<file path="config.mk">
export PLATFORM = asap7
export DESIGN_NAME = weight_delta
export DESIGN_NICKNAME = d
export VERILOG_FILES = /design/src/rtl/weight_delta.sv
export SDC_FILE = /design/constraint.sdc
export NUM_CORES = 1
export LEC_CHECK = 0
export BUFFER_PORTS_ARGS = -buffer_cell BUFx3_ASAP7_75t_R
export CAP_MARGIN = 20
export CORE_UTILIZATION = 40
export CORNER = TC
export DETAILED_ROUTE_END_ITERATION = 8
export SYNTH_ARGS = -nofsm -noshare
export SYNTH_HDL_FRONTEND = slang
export SYNTH_SLANG_ARGS = --single-unit
</file>
<file path="constraint.sdc">
# times in ps, capacitances in fF
create_clock -name iCLK -period 1340 [get_ports iCLK]
set_input_delay 134 -clock iCLK [delete_from_list [all_inputs] [get_ports iCLK]]
set_output_delay 134 -clock iCLK [all_outputs]
set_load 2 [all_outputs]
</file>
<file path="src/rtl/weight_delta.sv">
// -----------------------------------------------------------------------------
// weight_delta
//
// Back-propagates an error delta through one fully connected layer. For each
// previous-layer lane p the block forms
//    oData(p) = sum over c of reduce((W(c,p) * delta(c)) >>> (WF-1))
// one term per cycle, all NP lanes in parallel.
//
// Weights are WF-bit signed values with WF-1 fraction bits; deltas are
// WD = WI+WF bit signed values with WF fraction bits, so shifting the product
// right by WF-1 returns it to the delta format.
//
// Configuration:
//    WEIGHT_DELTA_SAT_EN  defined   -> each shifted product saturates to WD bits
//                         undefined -> each shifted product wraps to WD bits
//
// Ports:
//    iCLK, iRST                 clock, asynchronous active-low reset
//    iValid_AM_Weight           weight word valid
//    oReady_AM_Weight           weight word accepted (joined with delta)
//    iData_AM_Weight            NC*NP*WF, element (c,p) at [(c*NP+p)*WF +: WF]
//    iValid_AM_Delta            delta word valid
//    oReady_AM_Delta            delta word accepted (joined with weight)
//    iData_AM_Delta             NC*WD, element c at [c*WD +: WD]
//    oValid_BM_Delta            result valid (high while in DONE)
//    iReady_BM_Delta            downstream accepts the result
//    oData_BM_Delta             NP*WO, lane p at [p*WO +: WO]
// -----------------------------------------------------------------------------
module weight_delta #(
   parameter  int NP = 4,
   parameter  int NC = 4,
   parameter  int WI = 4,
   parameter  int WF = 4,
   localparam int WD = WI + WF,
   localparam int WO = $clog2(NC) + WI + WF
) (
   input  logic                  iCLK,
   input  logic                  iRST,
   input  logic                  iValid_AM_Weight,
   output logic                  oReady_AM_Weight,
   input  logic [NC*NP*WF-1:0]   iData_AM_Weight,
   input  logic                  iValid_AM_Delta,
   output logic                  oReady_AM_Delta,
   input  logic [NC*WD-1:0]      iData_AM_Delta,
   output logic                  oValid_BM_Delta,
   input  logic                  iReady_BM_Delta,
   output logic [NP*WO-1:0]      oData_BM_Delta
);

   localparam int KW = $clog2(NC);
   // Full product width; the true product of a WF-bit and a WD-bit value fits.
   localparam int WP = WF + WD;

`ifdef WEIGHT_DELTA_SAT_EN
   localparam logic signed [WP-1:0] SAT_MAX = {{(WP-WD+1){1'b0}}, {(WD-1){1'b1}}};
   localparam logic signed [WP-1:0] SAT_MIN = {{(WP-WD+1){1'b1}}, {(WD-1){1'b0}}};
`endif

   typedef enum logic [1:0] {
      IDLE,
      ACCUM,
      DONE
   } stateT;

   stateT                  state;
   stateT                  nextState;
   logic                   accept;
   logic                   lastTerm;
   logic [KW-1:0]          termIdx;
   logic [NC*NP*WF-1:0]    weightReg;
   logic [NC*WD-1:0]       deltaReg;
   logic signed [WO-1:0]   acc      [NP];

   logic signed [WD-1:0]   deltaSel;
   logic signed [WF-1:0]   weightSel [NP];
   logic signed [WP-1:0]   prod      [NP];
   logic signed [WP-1:0]   shifted   [NP];
   logic signed [WD-1:0]   term      [NP];

   // -------------------------------------------------------------------------
   // Next-state and handshake decode
   // -------------------------------------------------------------------------
   assign lastTerm = (termIdx == KW'(NC - 1));

   // NOTE: every output of a combinational block gets a default first, so no
   // path through the case statement leaves a value held (no latch inferred).
   always_comb begin
      nextState       = state;
      // Reset is folded in so the ready outputs are low while iRST is held,
      // even if both valids are already asserted upstream.
      accept          = iRST && (state == IDLE) && iValid_AM_Weight && iValid_AM_Delta;
      oValid_BM_Delta = (state == DONE);
      case (state)
         IDLE:    if (accept)          nextState = ACCUM;
         ACCUM:   if (lastTerm)        nextState = DONE;
         DONE:    if (iReady_BM_Delta) nextState = IDLE;
         default:                      nextState = IDLE;
      endcase
   end

   // Both inputs are joined: neither word is taken without the other.
   assign oReady_AM_Weight = accept;
   assign oReady_AM_Delta  = accept;

   // -------------------------------------------------------------------------
   // Per-lane term for the current index k
   // -------------------------------------------------------------------------
   always_comb begin
      deltaSel = deltaReg[int'(termIdx)*WD +: WD];
      for (int p = 0; p < NP; p++) begin
         weightSel[p] = weightReg[(int'(termIdx)*NP + p)*WF +: WF];
         prod[p]      = WP'(weightSel[p]) * WP'(deltaSel);
         // Arithmetic shift: floors toward minus infinity for negative products.
         shifted[p]   = prod[p] >>> (WF - 1);
`ifdef WEIGHT_DELTA_SAT_EN
         if (shifted[p] > SAT_MAX)
            term[p] = SAT_MAX[WD-1:0];
         else if (shifted[p] < SAT_MIN)
            term[p] = SAT_MIN[WD-1:0];
         else
            term[p] = WD'(shifted[p]);
`else
         term[p] = WD'(shifted[p]);
`endif
      end
   end

   // -------------------------------------------------------------------------
   // State, counter, operand and accumulator registers
   // -------------------------------------------------------------------------
   // NOTE: sequential state uses non-blocking assignments so every register
   // samples pre-edge values regardless of statement order.
   always_ff @(posedge iCLK or negedge iRST) begin
      if (!iRST) begin
         state     <= IDLE;
         termIdx   <= '0;
         // NOTE: the operand words are plain registers, not a RAM, so they are
         // reset with the rest; an aborted operation leaves nothing behind.
         weightReg <= '0;
         deltaReg  <= '0;
         for (int p = 0; p < NP; p++) acc[p] <= '0;
      end else begin
         state <= nextState;
         case (state)
            IDLE: begin
               if (accept) begin
                  weightReg <= iData_AM_Weight;
                  deltaReg  <= iData_AM_Delta;
                  termIdx   <= '0;
                  for (int p = 0; p < NP; p++) acc[p] <= '0;
               end
            end
            ACCUM: begin
               // WO leaves $clog2(NC) guard bits over a WD-bit term, so the
               // sum of NC terms cannot overflow.
               for (int p = 0; p < NP; p++) acc[p] <= acc[p] + WO'(term[p]);
               termIdx <= termIdx + KW'(1);
            end
            default: ;
         endcase
      end
   end

   // Accumulators are only written in ACCUM, so the result holds in DONE.
   always_comb begin
      oData_BM_Delta = '0;
      for (int p = 0; p < NP; p++) oData_BM_Delta[p*WO +: WO] = acc[p];
   end

endmodule
</file>
==> results of run 1 <==
## worst max-delay path, stage by stage, from the launching register on
cell and delay, ps:
DFFASRHQNx1 76, BUFx3 83, AND2x2 55, AO211x2 35, NAND2x1 40, AND2x2 32
FAx1 39, INVx1 20, FAx1 86, INVx1 20, FAx1 79, INVx1 19
AND5x2 31, FAx1 58, INVx1 21, FAx1 22, INVx1 17, FAx1 24
FAx1 49, FAx1 53, NAND2x1 28, AOI211x1 18, OR5x1 56, OR4x1 47
NAND2x1 14, AO221x1 27
## routing by layer
layer	global-route usage [%]	wire, µm	vias up
M1	-	-	4743
M6	0	0	0
M5	1.54	67	0
M7	0	0	-
M4	2.70	329	78
M2	22.2	1690	7214
M3	17.5	1930	619
## worst paths after layout
path	start	cells past startpoint	endpoint	slack, ps
worst max-delay path	termIdx[1]	25	oData_BM_Delta[29]	257
worst min-delay path	oData_BM_Delta[11]	1	oData_BM_Delta[11]	57
worst max register to register	termIdx[1]	25	oData_BM_Delta[29]	257
worst min register to register	oData_BM_Delta[11]	1	oData_BM_Delta[11]	57
max in group asynchronous	iRST	2	weightReg[17]	1111
min in group asynchronous	iRST	1	oData_BM_Delta[36]	63
## area by class of cell
type                    instances  area, µm²
clock buffers                  22       5.90
clock inverters                10       1.41
fillers                      2334        241
inverters                     161       7.12
multi-input cells            1014        117
flip-flops and latches        140       53.1
well taps                     156       4.55
tie cells                     140       6.12
repair buffers                151       13.3
## flip-flops by register name, summed over array words and instances, names as in the netlist
register	cells
oData_BM_Delta	40
weightReg	64
deltaReg	32
termIdx	2
state	2
## through the flow
stage	area (µm²)	cells	hold slack, ps
floorplan	189	1531	55.3
global placement	201	1762	57.0
detailed placement	201	1762	57.3
CTS	208	1794	57.0
global route	208	1794	57.8
finish	208	1794	56.9
## cells in the final DEF, fill, tap and decap left out, types with 27 or more instances in the layout
cell type / n
OA211x2: 32
AO21x1: 160
TIEHIx1: 140
AND2x2: 140
OR2x2: 41
FAx1: 79
XNOR2x2: 84
NOR2x1: 121
INVx1: 160
DFFASRHQNx1: 140
AND3x1: 32
XOR2x2: 27
BUFx3: 149
OR3x1: 28
OAI21x1: 33
NAND2x1: 66
## cells by family (layout without fill, tap and decap cells)
| family | after synthesis | in the layout | synth area share (%) |
|---|---|---|---|
| XOR/XNOR | 112 | 112 | 9.81 |
| AND/OR/NAND/NOR | 467 | 467 | 23.1 |
| adder cells (fa/ha/maj) | 99 | 99 | 10.2 |
| other | 1 | 140 | 0.0239 |
| flip-flops | 140 | 140 | 28.9 |
| buffers and inverters | 237 | 344 | 7.21 |
| AO/OA/AOI/OAI | 336 | 336 | 20.7 |
==> impl_metrics.yaml, run 1 <==
outcome:
  status: "finished clean"
job:
  drv_cap: 0
synthesis:
  yosys-top-cells-count: "AO21x1, INVx1, AND2x2, DFFASRHQNx1, NOR2x1"
  synth_seq_area_share_pct: 28.9
  syn_inst: 1392
  synth.area.top_cells: "DFFASRHQNx1, FAx1, AO21x1"
  synth_seq_cells: 140
  yosysUniqueCellTypes: 44
  ys_warn_count: 1
  synth_area_um2: 183
  synth_area_leader_cell: "DFFASRHQNx1"
  synth_top_area_share_pct: 28.9
  avgSynthCellArea_um2: 0.132
  async_reset_ff_share_pct: 100
  ys.flop_type: "DFFASRHQNx1"
placement:
  port_buffers: 143
  pre_cts_slack_ps: 254
  place_congestion: 0.555
  dp_hpwl_mm: 3.13
cts:
  path_clk_slew_ps: 14
  cts_max_level: 4
  cts-hold-fix-buffers: 0
  cts_tree: "done"
  clk_latency_ps: 84
  clock_path_buffers: 2
  cts_resized: 0
  root_buffer: "BUFx8"
  cts_buffers: 17
  clkSinkCount: 140
  cts_setup_buffers: 0
route:
  drc_errors: 0
  drtIter0Drc: 350
  drt-vias-per-instance: 7.05
  routed_wirelength_mm: 4.01
  wire_per_inst_um: 2.24
  vias: 12700
  drtPass1Iterations: 4
  ant_nets: 0
sta:
  rsz0062_at_grt: "false"
  period_minus_slack_ps: 1083
  finalHoldViolCount: 0
  setup_tns_ps: 0
  setup-violations-final: 0
  timing.final.crit_share_pct: 80.8
  clock.fmax_ghz: 0.923
  slew_headroom_pct: 11.7
  finalWorstSetupSlack_ps: 257
  finalMaxSlewViolations: 0
  finClkSkew_ps: 8.23
  tightest_slew_ps: 283
cells_and_area:
  drive_gt1_share_pct: 35.0
  diodes: 0
  num-nets-final: 1805
  fin_util_pct: 46.4
  synthToLayoutAreaGrowth_pct: 13.7
floorplan:
  dieArea_um2: 548
  die_w_um: 23.4
  initial_core_util_pct: 40.8
  rows: 78
  core_um2: 449
  io_pins: 144
  die_h_um: 23.4
grt:
  grt_pass1_wl_mm: 6.34
  grt-ovfl-total: 0
  gr-usage-all-layers_pct: 8.98
  grt_pass1_vias: 11800
  grt_max_degree: 133
critical_path:
  cp_data_arrival_time_ps: 1142
  crit_type: "reg2reg"
  cp-start-kind: "flip-flop"
  endpoint_kind: "flip-flop"
  cp_max_fo: 71
  crit_required_ps: 1399
min_path:
  hold_class: "reg2reg"
Power of run 1 is not shown: default switching activity piles up to over one toggle a cycle in this logic, so the estimate is an artifact.
==> inputs of run 2 (changes only) <==
==> constraint.sdc (replaced) <==
# times in ps, capacitances in fF
create_clock -name iCLK -period 1060 [get_ports iCLK]
set_input_delay 106 -clock iCLK [delete_from_list [all_inputs] [get_ports iCLK]]
set_output_delay 106 -clock iCLK [all_outputs]
set_load 2 [all_outputs]
==> run 2 against run 1 <==
Against the previous run: setup slack worse by 200 ps; utilization is 0.14 points higher; first-iteration DRC count is 11% lower; routed wire length is 0.57% lower; maximum frequency is 7.6% higher; critical path depth stayed put; non-clock buffer count is 13 higher; critical path type unchanged; highest routed layer unchanged; global-route usage hardly changed; sequential share of layout area is 0.078 points lower; count of clock-buffer cells in the layout is 2 lower.
==> impl_metrics.yaml, run 2 (same netlist as run 1, synthesis figures left out) <==
route:
  wire_per_inst_um: 2.21
  drtPass1Iterations: 4
  ant_nets: 0
  drc_errors: 0
  wl_m2_mm: 1.67
  drtIter0Drc: 313
  dr_wl_m4_um: 313
  vias: 12700
  routed_wirelength_mm: 3.99
  drt-vias-per-instance: 7.02
  dr_wl_m3_mm: 1.92
cells_and_area:
  layout_common_cells: "INVx1, AO21x1, BUFx3"
  nFillCells: 2360
  multi_input_area_um2: 117
  regMostFlops: "weightReg"
  seq_area_um2: 53.1
  num-nets-final: 1818
  drive_gt1_share_pct: 35.4
  diodes: 0
  largest_reg_flops: 64
  synthToLayoutAreaGrowth_pct: 14.1
floorplan:
  die_w_um: 23.4
  rows: 78
  core_um2: 449
  initial_core_util_pct: 40.8
  dieArea_um2: 548
  io_pins: 144
  die_h_um: 23.4
placement:
  dp_hpwl_mm: 3.14
  port_buffers: 143
  place_congestion: 0.556
cts:
  cts_buffers: 17
  cts_max_level: 4
  root_buffer: "BUFx8"
  clk_latency_ps: 86
  clock_path_buffers: 2
  path_clk_slew_ps: 14
  cts_tree: "done"
  clkSinkCount: 140
grt:
  grt-ovfl-total: 0
  gr-usage-all-layers_pct: 8.93
  grt_pass1_vias: 11700
  grt_max_degree: 84
  grt_pass1_wl_mm: 6.29
sta:
  finalHoldViolCount: 0
  slew_headroom_pct: 37.8
  tightest_slew_ps: 199
  timing.final.crit_share_pct: 95.0
  rsz0062_at_grt: "false"
  period_minus_slack_ps: 1007
  setup-violations-final: 0
  finClkSkew_ps: 11.4
  finalMaxSlewViolations: 0
  clock.fmax_ghz: 0.993
  setup_tns_ps: 0
outcome:
  status: "finished clean"
critical_path:
  crit_required_ps: 1132
  crit_type: "reg2reg"
  crit_top_cell: "FAx1"
  cpPeakStageDelay_ps: 89
  endpoint_kind: "flip-flop"
  cp-start-kind: "flip-flop"
  cp_max_fo: 41
  cp_slowest_cell: "DFFASRHQNx1"
  cp_data_arrival_time_ps: 1078
job:
  drv_cap: 0
min_path:
  hold_class: "in2reg"
==> run 2: changes by cell type in the layout (fill, tap and decap cells not counted) <==
cell | before | now
BUFx2 | 3 | 2
CKINVDCx6p67 | 1 | 0
INVx6 | 3 | 1
BUFx10 | 1 | 0
BUFx6f | 1 | 4
INVx3 | 3 | 2
INVx4 | 1 | 4
BUFx3 | 149 | 159
==> run 2: per-stage QoR <==
| stage | area, µm² | setup WS (ps) | hold WS, ps | utilization (%) | instances |
|---|---|---|---|---|---|
| final | 209 | 53.4 | 39.8 | 46.5 | 1804 |
| after global routing | 209 | 3.39 | 34.5 | 46.5 | 1804 |
| after CTS | 209 | 45.0 | 35.9 | 46.5 | 1804 |
| after detailed placement | 202 | 49.9 | 57.3 | 45.1 | 1775 |
| after global placement | 202 | 58.3 | 56.8 | 45.1 | 1775 |
| after floorplan | 189 | 76.6 | 55.3 | - | 1531 |
==> run 2: critical path, delay by kind of cell, from the launching register on <==
family	cells	cell delay, ps
AOI/OAI and AO/OA	3	78
adders and majority gates	8	403
buffers and inverters	6	140
DFF	1	89
and+or+nand+nor	8	282
==> run 2: path summary, 6_finish.rpt <==
| path | start | to | slack (ps) | cells past startpoint |
|---|---|---|---|---|
| setup / recovery | termIdx[1] | oData_BM_Delta[29] | 53 | 25 |
| hold / removal | iData_AM_Weight[28] | weightReg[28] | 40 | 2 |
| setup reg to reg | termIdx[1] | oData_BM_Delta[29] | 53 | 25 |
| hold reg to reg | oData_BM_Delta[21] | oData_BM_Delta[21] | 57 | 1 |
| max in group asynchronous | iRST | weightReg[56] | 859 | 2 |
| min in group asynchronous | iRST | oData_BM_Delta[37] | 54 | 1 |
==> run 2: area by class of cell <==
cell class	instances	area share, %
Multi-Input combinational cell	1014	56.0
Sequential cell	140	25.4
Timing Repair Buffer	164	6.98
Inverter	161	3.40
Tie cell	140	2.93
Clock buffer	20	2.69
Tap cell	156	2.18
Clock inverter	9	0.488
==> run 2: repair_timing <==
item,CTS,global route
setup endpoints to repair,0,1
hold endpoints to repair,0,0
hold buffers,0,0
setup buffers,0,0
resized for setup,0,0
==> run 2: routing by layer <==
metal,track usage (%),part of all wire [%],vias to the layer above
M1,-,-,4769
M5,2.04,2.2,0
M4,2.84,7.8,83
M3,17.3,48,564
M2,21.6,42,7254
M7,0,0,-
M6,0,0,0
Power of run 2 is left out for the same reason.
